<file path="config.mk">
export PLATFORM = ihp-sg13g2
export DESIGN_NAME = oifs_rx_interface
export DESIGN_NICKNAME = d
export VERILOG_FILES = /design/src/rtl/oifs_pkg.sv /design/src/rtl/oifs_rx_fifo.sv /design/src/rtl/oifs_rx_interface.sv
export SDC_FILE = /design/constraint.sdc
export NUM_CORES = 1
export LEC_CHECK = 0
export ABC_AREA = 1
export BUFFER_PORTS_ARGS = -buffer_cell sg13g2_buf_4
export CORE_MARGIN = 22
export CORE_UTILIZATION = 29
export DETAILED_ROUTE_END_ITERATION = 12
export GPL_TIMING_DRIVEN = 0
export SLEW_MARGIN = 20
export SYNTH_ARGS = -nofsm -noshare
export SYNTH_HDL_FRONTEND = slang
export SYNTH_SLANG_ARGS = --single-unit
export TNS_END_PERCENT = 10
</file>
<file path="constraint.sdc">
create_clock -name i_clk -period 0.8 [get_ports i_clk]
set_input_delay 0.08 -clock i_clk [delete_from_list [all_inputs] [get_ports i_clk]]
set_output_delay 0.08 -clock i_clk [all_outputs]
set_load 0.03 [all_outputs]
</file>
<file path="src/rtl/oifs_pkg.sv">
// Shared definitions for the OIFS (fast opto-isolated serial) link, used by
// both the receive and transmit interfaces.
package oifs_pkg;

  localparam int DATA_W_DEF = 8;
  localparam int FRAME_BITS = DATA_W_DEF + 2;

  localparam logic CH_A = 1'b0;
  localparam logic CH_B = 1'b1;

  typedef enum logic [1:0] {
    IDLE  = 2'd0,
    DATA  = 2'd1,
    CHAN  = 2'd2,
    STORE = 2'd3
  } oifs_state_e;

  // Frame length for a non-default payload width: start bit + payload + channel bit.
  function automatic int frame_bits(input int data_w);
    return data_w + 2;
  endfunction

endpackage

</file>
<file path="src/rtl/oifs_rx_fifo.sv">
// Small synchronous show-ahead FIFO for the OIFS receiver; the head entry is
// visible on o_rdata whenever the FIFO is not empty.
module oifs_rx_fifo
  import oifs_pkg::*;
#(
  parameter int WIDTH = DATA_W_DEF + 1,
  parameter int DEPTH = 4
) (
  input  logic             i_clk,
  input  logic             i_arst,
  input  logic             i_push,
  input  logic [WIDTH-1:0] i_wdata,
  input  logic             i_pop,
  output logic [WIDTH-1:0] o_rdata,
  output logic             o_empty,
  output logic             o_full
);

  localparam int AW = (DEPTH > 1) ? $clog2(DEPTH) : 1;

  logic [WIDTH-1:0] mem [DEPTH];
  logic [AW-1:0]    wr_ptr;
  logic [AW-1:0]    rd_ptr;
  logic [AW:0]      count;
  logic             do_push;
  logic             do_pop;

  // A pop frees the slot in the same cycle, so a push into a full FIFO succeeds
  // when it coincides with a pop.
  assign do_pop  = i_pop & ~o_empty;
  assign do_push = i_push & (~o_full | do_pop);

  always_ff @(posedge i_clk or posedge i_arst) begin
    if (i_arst) begin
      wr_ptr <= '0;
      rd_ptr <= '0;
      count  <= '0;
    end else begin
      if (do_push) wr_ptr <= wr_ptr + 1'b1;
      if (do_pop)  rd_ptr <= rd_ptr + 1'b1;
      case ({do_push, do_pop})
        2'b10:   count <= count + 1'b1;
        2'b01:   count <= count - 1'b1;
        default: count <= count;
      endcase
    end
  end

  always_ff @(posedge i_clk) begin
    if (do_push) mem[wr_ptr] <= i_wdata;
  end

  assign o_empty = (count == '0);
  assign o_full  = (count == (AW+1)'(DEPTH));
  assign o_rdata = o_empty ? '0 : mem[rd_ptr];

endmodule

</file>
<file path="src/rtl/oifs_rx_interface.sv">
// OIFS receive deframer: start(0) + DATA_W bits LSB first + channel bit, sampled on
// rising FSCLK. Define OIFS_RX_FIFO_EN to buffer in oifs_rx_fifo instead of one register.
module oifs_rx_interface
  import oifs_pkg::*;
#(
  parameter int DATA_W     = DATA_W_DEF,
  parameter int FIFO_DEPTH = 4
) (
  input  logic              i_clk,
  input  logic              i_arst,
  input  logic              i_tick,
  input  logic              i_fsdo,
  output logic              o_valid,
  output logic [DATA_W-1:0] o_data,
  output logic              o_channel,
  input  logic              i_ready,
  output logic              o_hold,
  output logic              o_overrun,
  output logic              o_busy
);

  localparam int BCW = (DATA_W > 1) ? $clog2(DATA_W) : 1;

  oifs_state_e       state;
  oifs_state_e       state_n;
  logic [BCW-1:0]    bitcnt;
  logic [BCW-1:0]    bitcnt_n;
  logic [DATA_W-1:0] shreg;
  logic [DATA_W-1:0] shreg_n;
  logic              chan;
  logic              chan_n;
  logic              r_fsdo;
  logic              r_tick_d;
  logic              s;
  logic              push;
  logic              pop;
  logic              full;

  always_ff @(posedge i_clk or posedge i_arst) begin
    if (i_arst) begin
      r_fsdo   <= 1'b1;
      r_tick_d <= 1'b0;
    end else begin
      r_fsdo   <= i_fsdo;
      r_tick_d <= i_tick;
    end
  end

  assign s = i_tick & ~r_tick_d;

  always_ff @(posedge i_clk or posedge i_arst) begin
    if (i_arst) begin
      state  <= IDLE;
      bitcnt <= '0;
      shreg  <= '0;
      chan   <= 1'b0;
    end else begin
      state  <= state_n;
      bitcnt <= bitcnt_n;
      shreg  <= shreg_n;
      chan   <= chan_n;
    end
  end

  // Everything except STORE waits for a strobe, so a gated FSCLK freezes the frame.
  always_comb begin
    state_n  = state;
    bitcnt_n = bitcnt;
    shreg_n  = shreg;
    chan_n   = chan;
    push     = 1'b0;
    case (state)
      IDLE: begin
        if (s && !r_fsdo) begin
          state_n  = DATA;
          bitcnt_n = '0;
        end
      end
      DATA: begin
        if (s) begin
          shreg_n  = {r_fsdo, shreg[DATA_W-1:1]};
          bitcnt_n = bitcnt + 1'b1;
          if (bitcnt == BCW'(DATA_W - 1)) state_n = CHAN;
        end
      end
      CHAN: begin
        if (s) begin
          chan_n  = r_fsdo;
          state_n = STORE;
        end
      end
      STORE: begin
        push    = 1'b1;
        state_n = IDLE;
      end
      default: state_n = IDLE;
    endcase
  end

  assign pop    = o_valid & i_ready;
  assign o_busy = (state != IDLE);
  assign o_hold = full;

  always_ff @(posedge i_clk or posedge i_arst) begin
    if (i_arst)                     o_overrun <= 1'b0;
    else if (push && full && !pop)  o_overrun <= 1'b1;
  end

`ifdef OIFS_RX_FIFO_EN
  logic [DATA_W:0] fifo_rdata;
  logic            fifo_empty;

  oifs_rx_fifo #(
    .WIDTH (DATA_W + 1),
    .DEPTH (FIFO_DEPTH)
  ) u_fifo (
    .i_clk   (i_clk),
    .i_arst  (i_arst),
    .i_push  (push),
    .i_wdata ({chan, shreg}),
    .i_pop   (pop),
    .o_rdata (fifo_rdata),
    .o_empty (fifo_empty),
    .o_full  (full)
  );

  assign o_valid   = ~fifo_empty;
  assign o_data    = fifo_rdata[DATA_W-1:0];
  assign o_channel = fifo_rdata[DATA_W];
`else
  logic              hold_valid;
  logic [DATA_W-1:0] hold_data;
  logic              hold_chan;

  // Single holding register; a pop in the STORE cycle makes room for the new byte.
  always_ff @(posedge i_clk or posedge i_arst) begin
    if (i_arst) begin
      hold_valid <= 1'b0;
      hold_data  <= '0;
      hold_chan  <= 1'b0;
    end else if (push && (!hold_valid || pop)) begin
      hold_valid <= 1'b1;
      hold_data  <= shreg;
      hold_chan  <= chan;
    end else if (pop) begin
      hold_valid <= 1'b0;
    end
  end

  assign o_valid   = hold_valid;
  assign o_data    = hold_data;
  assign o_channel = hold_chan;
  assign full      = hold_valid;
`endif

endmodule

</file>
Word level (Yosys, flattened, before mapping)
Cells that the tools add are included.
{"block": "word_totals", "ff_bits": 27}
{"block": "classes", "addsub": 1, "n_eq_ne": 8, "mux": 11, "bitwise": 3, "reduce_logical": 16}
{"operator": "two-way mux 2 bit", "count": 4}
{"operator": "!= test 2 bit (second input constant)", "count": 4}
{"operator": "one-hot mux 2 bit (4 select lines)", "count": 1}
{"operator": "two-way mux 3 bit", "count": 2}
{"operator": "one-hot mux 3 bit (2 select lines)", "count": 1}
{"operator": "nonzero test 2 bit", "count": 3}
{"operator": "equality test 2 bit (second input constant)", "count": 2}
{"operator": "logical AND 1 bit", "count": 4}
{"operator": "AND reduction 2 bit", "count": 2}
{"operator": "AND reduction 4 bit", "count": 1}
{"operator": "adder 3 x 1 -> 3 bit (second input constant)", "count": 1}
{"operator": "equality test 3 bit (second input constant)", "count": 1}
{"operator": "zero test 1 bit", "count": 3}
{"operator": "two-way mux 1 bit", "count": 3}
{"operator": "AND reduction 3 bit", "count": 1}
{"operator": "bitwise AND 1 bit", "count": 2}
{"operator": "equality test 2 x 1 -> 1 bit (second input constant)", "count": 1}
{"operator": "zero test 2 bit", "count": 1}
{"operator": "logical OR 1 bit", "count": 1}
{"operator": "NOT 1 bit", "count": 1}

Depth between registers and ports, before layout
Gate-level depths: netlist of the first run.
{"block": "depth", "ltp_word": 5, "mapped_depth": 7, "depth_no_buf": 7}

Worst setup path after synthesis of the first run
No wires, ideal clock.
{"block": "synth_path", "path_kind": "register to register", "startpoint": "register hold_valid, in the netlist o_hold", "endpoint": "register hold_data[1], in the netlist o_data[1]", "setup_time_ps": 126, "arrival_time_ps": 684, "slack_ps": -11, "stages_incl_launch_ff": 7, "n_path_buf": 2, "period_less_slack_ps": 811, "path_cell_list": "dfrbpq_1 > nand2b_1 > nand2b_1 > buf_4 > buf_8 > nand2_1 > o21ai_1"}
{"block": "synth_between", "elab_chain_cells": 3, "elab_cells_between_ends": 4, "cone_classes": "bitwise: 1; reduce/logical: 3"}
{"element": "start, declared", "line_no": "oifs_rx_interface.sv:131", "source": "logic hold_valid;"}
{"element": "start signal, assigned", "line_no": "oifs_rx_interface.sv:138", "source": "hold_valid <= 1'b0;"}
{"element": "start signal, assigned", "line_no": "oifs_rx_interface.sv:142", "source": "hold_valid <= 1'b1;"}
{"element": "start signal, assigned", "line_no": "oifs_rx_interface.sv:146", "source": "hold_valid <= 1'b0;"}
{"element": "bitwise AND 1 bit or zero test 1 bit (tied branches)", "line_no": "oifs_rx_interface.sv:100, oifs_rx_interface.sv:141"}
{"element": "logical OR 1 bit *", "line_no": "oifs_rx_interface.sv:141", "source": "end else if (push && (!hold_valid || pop)) begin"}
{"element": "logical AND 1 bit *", "line_no": "oifs_rx_interface.sv:141"}
{"element": "end signal, assigned", "line_no": "oifs_rx_interface.sv:143", "source": "hold_data <= shreg;"}
{"element": "end, declared", "line_no": "oifs_rx_interface.sv:132", "source": "logic [DATA_W-1:0] hold_data;"}
Mark *: on every way between the ends. The rest lies on a longest branch, timed or not.
A chain may end at the register's enable or synchronous reset.

Final worst setup path of the first run
{"block": "layout_path", "startpoint": "register state[0]", "endpoint": "register hold_data[7], in the netlist o_data[7]"}
{"block": "layout_between", "elab_chain_cells": 3}
{"element": "start, declared", "line_no": "oifs_rx_interface.sv:24", "source": "oifs_state_e state;"}
{"element": "start signal, assigned", "line_no": "oifs_rx_interface.sv:58", "source": "state <= state_n;"}
{"element": "equality test 2 bit", "line_no": "oifs_rx_interface.sv:72", "source": "case (state)"}
{"element": "two-way mux 1 bit", "line_no": "oifs_rx_interface.sv:72"}
{"element": "logical AND 1 bit", "line_no": "oifs_rx_interface.sv:141"}
No other way between the ends.

==> summary.md, run 1 <==
| Metric | Value |
|---|---|
| Status | complete, but fails checks |
| Violated checks | negative setup slack |
| Area contributors post-synth | dfrbpq_1 62%, nand2_1 10%, o21ai_1 8.1%, inv_1 4.3%, buf_8 2.2% |
| DIE HEIGHT | 130 um |
| Initial antenna violation count | 0 |
| Grt Metal4 use | 0 |
| Compound-Gate Fraction of Synth Area | 0.0937 |
| GPL Wtd Cong | between 0.4 and 0.5 |
| N_diodes | 0 |
| Hpwl dp | between 2 and 3 mm |
| Tightest Pin Transition | 0.228 ns |
| Final setup fails | 14 |
| Crit path kind | reg -> reg |
| Drt first pass iters | 4 |
| Worst hold path type | in -> reg |
| Ys flop type | dfrbpq_1 |
| Top post-synthesis cells by count | 30 x nand2_1, 27 x dfrbpq_1, 19 x o21ai_1, 17 x inv_1, 4 x nand3_1 |
| Pint | 3380 uW |
| # clock sinks | 27 |
| Synth unique cells | 20 |
| Total GRT Usage | 0.0302 |
| Leakage | 0.287 uW |
| Unrepaired setup endpoints after global routing | yes |
| Die width | 130 um |
| TAP cells | 0 |
| FF-to-FF End | o_data[7] |
| Hold endpoint | state[1] |
| Overflow after GRT | 0 |
| Area leader, netlist | dfrbpq_1 |
| CP startpoint kind | register |
| Critical path peak fanout | 3 |
| Placed Instances | 144 |
| Syn Std Cell Area | 0.00213 mm^2 |
| Area Overhead vs Synth | 32.7% |
| Largest net degree at the start of global routing | 9 |
| Mux share of post-synthesis cell area | 0.0170 |
| Max-fanout violation count | 0 |
| Std cell rows | 22 |
| Routed vias | 908 |
| VDD IR max | 8.24 mV |
| Crit-path cells | nand2_2, nand2b_1, buf_8, buf_16, buf_1, o21ai_1 |
| Synthesized flop and latch total | 27 |
| Final period utilization | 1.07 |
| Critical Path AT | 0.92 ns |
| Fraction of layout instances using a drive strength above 1 | 0.281 |
| Bufs on Longest Clock Path | 2 |
| Clk pin slew, worst setup/hold paths | 0.05 ns |
| Global routing's busiest layer | Metal2 |
| CTS tree | built |
| Fin. Hold Viols | 0 |
| Reg2Reg Launch Point | state[0] |
| Flop pwr share | 0.578 |
| Finished Layout Cells | 167 |
| Sequential-to-total area share from yosys stat | 0.621 |
| Maxcap violations | 0 |
| Vias in the first global route | 945 |
| R2R Setup Slk | -0.05 ns |
| Count leader, synth | nand2_1 |
| CTS Buf Count | 5 |
| TNS Setup | -0.306 ns |
| Final min period | ~0.85 ns |
| Initial core utilization | 0.300 |
| Syn Nets | 126 |
| Simple-Gate Fraction of Synth Area | 0.175 |
| GR Metal3 Demand/Resource | 0.0418 |
| Pwr dens | approximately 1600 mW/mm^2 |
| Synthesized instance count | 121 |
| Worst skew pair latency | 0.19 ns |
| Min-Delay Path Depth | 5 |
| DR iter-0 viols | 37 |
| Comb pwr share | 0.302 |
| Wire per inst | 22.0 um |
| Xor and xnor area share after synthesis | 0.00681 |
| Switching share of total power | 0.260 |
| Critical path required time | around 0.86 ns |
| Final core utilization | 0.398 |
| Slowest cell delay on critical path | 0.21 ns |
| # IOs | 18 |
| Worst setup margin | -0.0546 ns |
| Critical path's top delay family | buffers and inverters |
| Final clock skew | 0.00525 ns |
| Via/cell ratio | 5.44 |
| Global-route wire length before repair | ~5.8 mm |
| Syn avg cell area | 17.6 um^2 |
| Top cell type's share of synthesized area | 0.621 |
| Reg2Reg Depth | 6 |
| Final wirelength | around 3.7 mm |
| Sw power | 1190 uW |
| Clock network fraction of total power | 0.120 |
| WP buf/inv | 3 |
| PortBufs | 17 |
| H-tree lvl count | 2 |
| Die area | 0.0168 mm^2 |
| Core area | 0.00711 mm^2 |
| Remaining antenna violation count after routing | 0 |
| Global-route track usage on Metal2 | 0.0844 |
| Synthesis Warnings | 1 |
| Slowest cell on crit path | dfrbpq_2 |
| Combinational family with the most area after synthesis | simple AND/OR/NAND/NOR gates |
| Max frequency | approximately 1200 MHz |
| Critical Path Sink Type | register |
| Drt drc | 0 |
| Hold path start | i_tick |
| Max_slew headroom | 0.909 |
| Clk root buf | buf_4 |
| Nets | about 170 |
| Slew Limit Fails | 0 |
[power by group through the flow]
stage	combinational (uW)	sequential, uW	clock [uW]
after floorplan	570	2790	0
after global placement	1080	2650	0
after detailed placement	1140	2670	0
after CTS	1290	2650	569
after global routing	1510	2670	620
final	1380	2640	549
[final cells by class]
cell class,count,area (um^2)
Sequential cell,27,1330
Clock buffer,7,87.1
Inverter,19,114
Clock inverter,1,5.44
Multi-Input combinational cell,71,644
Fill cell,435,4280
Timing Repair Buffer,38,548
Buffer,4,99.8
[metrics by stage]
step | hold WS [ns] | cell area (um^2) | setup WS, ns | total power, uW
final | 0.165 | 2830 | -0.0546 | 4570
after CTS | 0.153 | 2730 | -0.0472 | 4510
after detailed placement | 0.192 | 2420 | -0.278 | 3810
after global placement | 0.189 | 2380 | -0.155 | 3730
after global routing | 0.183 | 2830 | -0.104 | 4810
after floorplan | 0.112 | 2130 | 0.0194 | 3360
[flip-flops by register name, indices dropped and copies added, names as in the netlist]
register,flops
bitcnt,3
chan,1
o_channel,1
o_data,8
o_hold,1
o_overrun,1
r_fsdo,1
r_tick_d,1
shreg,8
state,2
[per-layer routing]
layer | wire, um | vias up
Metal1 | - | 495
Metal2 | 2200 | 396
Metal5 | 0 | -
Metal4 | 74 | 0
Metal3 | 1390 | 17
[placed cells by master, fill, tap and decap left out, types with 3 or more instances in the layout]
cell type and count:
nor2_2 3, dfrbpq_2 3, buf_2 3, inv_1 18, nand3_1 4, nand2_1 27
buf_4 22, buf_16 3, buf_8 5, buf_1 14, dfrbpq_1 24, o21ai_1 19
nand2_2 5
[repair_timing]
item	in CTS	in global routing
setup endpoints to repair	20	23
pin swaps	3	6
setup buffers	10	3
hold buffers	2	0
resized for setup	16	11
endpoints found under the hold margin	2	0
[how the worst max path moves through the flow]
stage          slack [ns]  cells after the start         to      from
4_1_cts             -0.05                      6  o_data[2]  state[0]
6_report            -0.05                      6  o_data[7]  state[0]
3_5_place_dp        -0.28                      6   shreg[1]  state[0]
5_1_grt             -0.10                      6  o_data[7]  state[0]
3_3_place_gp        -0.16                      2  o_overrun    i_arst
2_1_floorplan        0.02                      6  o_data[1]  state[1]
[cells by family after synthesis]
family | Yosys count
AO/OA/AOI/OAI | 22
XOR/XNOR | 1
buffers and inverters | 23
flip-flops | 27
multiplexers | 2
AND/OR/NAND/NOR | 46
[worst min-delay path, stage by stage]
cell and delay [ns]:
buf_4 0.07, inv_4 0.02, nor2_2 0.05, nand4_1 0.06, nand2_1 0.04
Power figures use the tool's default switching activity.
==> run 2, diff against run 1 <==
MAX_ROUTING_LAYER = Metal4   (was default)
==> run 2 against run 1 <==
The run still ends with negative setup slack unresolved; first-iteration DRC count is 2.7% higher; via count fell by 0.44%; highest routed layer unchanged; setup slack lost 0.0084 ns; sequential power about the same; design area did not move; critical endpoint is now o_data[2]; largest power group unchanged; clock skew decreased by 0.0012 ns.
==> summary.md, run 2 (synthesis gave the netlist of run 1 again) <==
| Metric | Value |
|---|---|
| Status | complete, but fails checks |
| Violated checks | negative setup slack |
| Largest net degree at the start of global routing | 9 |
| Max frequency | 1160 MHz |
| Critical Path Sink Type | register |
| Critical path required time | 0.86 ns |
| Area occupied by multi-input gates | ~640 um^2 |
| Maxcap violations | 0 |
| Area Overhead vs Synth | 32.7% |
| Switching share of total power | 0.260 |
| Tightest Pin Transition | 0.231 ns |
| Remaining antenna violation count after routing | 0 |
| Drt drc | 0 |
| Leading cell types in the layout, fill and taps excluded | 27 x nand2_1, 24 x dfrbpq_1, 22 x buf_4 |
| Fraction of layout instances using a drive strength above 1 | 0.281 |
| Final wirelength | 3.65 mm |
| Final instance area | 0.00283 mm^2 |
| Max-fanout violation count | 0 |
| CP startpoint kind | register |
| Pwr dens | 1620 mW/mm^2 |
| H-tree lvl count | 2 |
| Pint | 3380 uW |
| Worst hold path type | in -> reg |
| Core area | 0.00711 mm^2 |
| Commonest non-fill, non-tap cell in the layout | nand2_1 |
| Leakage | around 0.29 uW |
| Slew Limit Fails | 0 |
| Flop pwr share | 0.579 |
| Critical path peak fanout | 8 |
| # clock sinks | 27 |
| Worst skew pair latency | 0.19 ns |
| Total Power | 4570 uW |
| Initial core utilization | 0.300 |
| Clk root buf | buf_4 |
| N_diodes | 0 |
| Final min period | between 0.8 and 0.9 ns |
| Std cell rows | 22 |
| Wire per inst | 21.9 um |
| Clk pin slew, worst setup/hold paths | 0.05 ns |
| Final setup fails | 14 |
| Critical Path AT | between 0.9 and 1 ns |
| Initial antenna violation count | 0 |
| Worst setup margin | -0.0630 ns |
| WHS | 0.163 ns |
| Drt first pass iters | 4 |
| Via/cell ratio | 5.41 |
| Fill cells | 435 |
| Final clock skew | slightly above 0.004 ns |
| Fin. Hold Viols | 0 |
| Final period utilization | 1.08 |
| CTS tree | built |
| Sw power | between 1000 and 1500 uW |
| Max_slew headroom | 0.908 |
| Register area | 0.00133 mm^2 |
| Clock network fraction of total power | 0.120 |
| GPL Wtd Cong | about 0.61 |
| Hpwl dp | 2.60 mm |
| Die area | 0.0168 mm^2 |
| Global-route wire length before repair | 5.83 mm |
| PortBufs | 17 |
| TNS Setup | -0.340 ns |
| VDD IR max | 8.25 mV |
| Routed vias | 904 |
| # IOs | 18 |
| DIE HEIGHT | 130 um |
| Die width | 130 um |
| Placed Area | 0.00242 mm^2 |
| DR iter-0 viols | 38 |
| TAP cells | 0 |
| Crit path kind | reg -> reg |
| Total GRT Usage | 0.0423 |
| CTS Buf Count | 5 |
| Overflow after GRT | 0 |
| Unrepaired setup endpoints after global routing | yes |
| Bufs on Longest Clock Path | 2 |
| Nets | 171 |
| Vias in the first global route | roughly 950 |
| Comb pwr share | 0.301 |
[run 2: cell counts in the layout (fill, tap and decap cells not counted)]
Identical to the previous run, type by type.
[run 2: repair_timing]
action,CTS,global route
resized for setup,16,11
pin swaps,3,6
setup endpoints to repair,20,23
endpoints found under the hold margin,2,0
setup buffers,10,3
hold buffers,2,0
[run 2: path summary, 6_finish.rpt]
kind	from	to	slack (ns)	depth (start not counted)
worst min-delay path	i_tick	state[1]	0.16	5
min in group asynchronous	i_arst	shreg[3]	0.25	3
worst max register to register	state[0]	o_data[2]	-0.06	6
worst min register to register	o_overrun	o_overrun	0.29	2
max in group asynchronous	i_arst	o_data[7]	0.15	4
worst max-delay path	state[0]	o_data[2]	-0.06	6
[run 2: final cells by class]
| cell class | count | area share |
|---|---|---|
| repair buffers | 38 | 0.194 |
| clock buffers | 7 | 0.0308 |
| multi-input cells | 71 | 0.228 |
| inverters | 19 | 0.0404 |
| flip-flops and latches | 27 | 0.470 |
| plain buffers | 4 | 0.0353 |
| clock inverters | 1 | 0.00193 |
[run 2: power groups by stage]
stage	logic [uW]	clock network (uW)	registers, uW
floorplan	570	0	2790
global placement	1080	0	2650
detailed placement	1140	0	2670
CTS	1290	569	2650
global route	1510	622	2670
finish	1380	548	2640
[run 2: per-stage QoR]
step,util,setup WS (ns),std cells
6_report,0.398,-0.0630,167
5_1_grt,0.398,-0.105,167
4_1_cts,0.385,-0.0472,164
3_5_place_dp,0.341,-0.278,144
3_3_place_gp,0.335,-0.155,138
2_1_floorplan,-,0.0194,121
[run 2: critical path: stages (launching register included)]
cell and delay, ns:
dfrbpq_2 0.22, nand2_2 0.05, nand2b_1 0.12, buf_8 0.10, buf_16 0.07, buf_16 0.07, o21ai_1 0.10
[run 2: routing by layer]
metal	share of wire	vias to the layer above	wire, um	GRT usage
Metal1	-	497	-	-
Metal2	0.60	396	2180	0.0846
Metal3	0.39	11	1410	0.0422
Metal4	0.015	0	56	0
Metal5	0	-	0	-
==> run 3, diff against run 2 <==
CTS_BUF_LIST = sg13g2_buf_4 sg13g2_buf_8   (was default)
REMOVE_ABC_BUFFERS = 1   (was default)
==> run 3 against run 2 <==
Design area fell by 1.0%; the run still ends with negative setup slack unresolved; cell count grew 0.60%; critical endpoint is now state[0]; largest cell class unchanged; first-iteration DRC count is the same; sequential power is essentially flat; die area stayed put.
==> summary.md, run 3 (synthesis gave the netlist of run 1 again) <==
| Metric | Value |
|---|---|
| Vias in the first global route | just over 900 |
| Fraction of layout instances using a drive strength above 1 | 0.298 |
| Slowest cell delay on critical path | 0.22 ns |
| Wire per inst | about 22 um |
| Leakage | 0.286 uW |
| N_diodes | 0 |
| Wire length on Metal2 | 2.28 mm |
| CP startpoint kind | register |
| Clk root buf | buf_4 |
| Drt drc | 0 |
| Worst setup margin | -0.0187 ns |
| TNS Setup | -0.0708 ns |
| CTS Buf Count | 5 |
| Nets | 174 |
| Critical Path Sink Type | register |
| Unrepaired setup endpoints after global routing | yes |
| Die area | 0.0168 mm^2 |
| Slowest cell on crit path | dfrbpq_2 |
| Std cell rows | 22 |
| Critical Path AT | 0.90 ns |
| Final setup fails | 8 |
| Tightest Pin Transition | 0.227 ns |
| Pwr dens | 1610 mW/mm^2 |
| # IOs | 18 |
| DIE HEIGHT | between 100 and 150 um |
| # clock sinks | 27 |
| Total GRT Usage | 0.0432 |
| Largest net degree at the start of global routing | 9 |
| Worst skew pair latency | 0.19 ns |
| Global-route wire length before repair | about 5.8 mm |
| Initial antenna violation count | 0 |
| Most repeated library cell on the critical path | nand2_1 |
| Worst hold path type | in -> reg |
| Via/cell ratio | about 5.4 |
| Bufs on Longest Clock Path | 2 |
| Fin. Hold Viols | 0 |
| Metal4 Wirelength | 89 um |
| Max_slew headroom | 0.909 |
| Routed vias | 912 |
| Total Power | 4500 uW |
| Final period utilization | 1.02 |
| PortBufs | 17 |
| Violated checks | negative setup slack |
| DR iter-0 viols | 38 |
| Clk pin slew, worst setup/hold paths | 0.05 ns |
| Max-fanout violation count | 0 |
| Crit path kind | reg -> reg |
| Final min period | 0.819 ns |
| Leading cell types in the layout, fill and taps excluded | 24 x nand2_1, 24 x dfrbpq_1, 22 x buf_4 |
| Critical path required time | between 0.8 and 0.9 ns |
| Area Overhead vs Synth | 31.3% |
| Core area | just over 0.007 mm^2 |
| Status | complete, but fails checks |
| Critical path peak fanout | 3 |
| Final clock skew | 0.00261 ns |
| Max frequency | 1220 MHz |
| GPL Wtd Cong | between 0.5 and 0.6 |
| TAP cells | 0 |
| VDD IR max | about 8 mV |
| Overflow after GRT | 0 |
| Slew Limit Fails | 0 |
| H-tree lvl count | 2 |
| Metal3 WL | about 1.3 mm |
| Die width | 130 um |
| Final wirelength | 3.69 mm |
| Initial core utilization | 0.300 |
| Maxcap violations | 0 |
| CTS tree | built |
| Hpwl dp | 2.62 mm |
| Crit-path cells | buf_2, xor2_1, nand2_1, nand2_1, nand2_1, nor2b_1 |
| Drt first pass iters | 4 |
| Remaining antenna violation count after routing | 0 |
-- run 3: cell count changes in the layout (fill, tap and decap cells not counted), sizes merged --
cell and change:
buf +1
-- run 3: what timing repair did --
action / in CTS / in global routing
cloned: 0 / 0
hold endpoints to repair: 2 / 0
setup buffers: 16 / 3
endpoints found under the setup margin: 28 / 22
hold buffers: 2 / 0
gates resized for setup: 19 / 14
pin swaps: 5 / 8
-- run 3: cell type report --
type / instances / area (um^2)
fill: 451 / 4310
sequential: 27 / 1330
multi-input combinational: 71 / 660
timing repair buffer: 45 / 617
inverter: 19 / 114
clock buffer: 5 / 72.6
clock inverter: 1 / 5.44
-- run 3: stage by stage --
step                      utilization  cell area (um^2)  hold WS [ns]  setup WS (ns)  std cells
after CTS                       0.378              2690         0.165        -0.0221        166
after detailed placement        0.333              2370         0.187         -0.283        142
after global placement          0.325              2310         0.187         -0.304        134
after floorplan                     -              2060         0.112         -0.211        117
final                           0.394              2800         0.184        -0.0187        168
after global routing            0.394              2800         0.178        -0.0639        168
-- run 3: metal layers --
layer	vias to the layer above	GRT usage	part of all wire
Metal5	-	-	0
Metal4	0	0	0.024
Metal3	23	0.0416	0.36
Metal2	392	0.0885	0.62
Metal1	497	-	-
-- run 3: path summary, 6_finish.rpt --
kind | from | endpoint | slack, ns | cells after the start
setup / recovery | state[0] | state[0] | -0.02 | 6
hold / removal | i_ready | o_hold | 0.18 | 4
setup reg to reg | state[0] | state[0] | -0.02 | 6
hold reg to reg | shreg[0] | shreg[0] | 0.29 | 2
max in group asynchronous | i_arst | o_data[4] | 0.06 | 5
min in group asynchronous | i_arst | state[0] | 0.27 | 3
-- run 3: power by group --
part / internal (uW) / switching [uW]
Sequential: 2470 / 196
Clock: 235 / 282
Combinational: 615 / 705
-- run 3: critical path: cells and delay by family, from the launching register on --
kind / cells / cell delay (ns)
XOR/XNOR: 1 / 0.13
buffers and inverters: 1 / 0.10
flip-flops: 1 / 0.22
AND/OR/NAND/NOR: 4 / 0.26
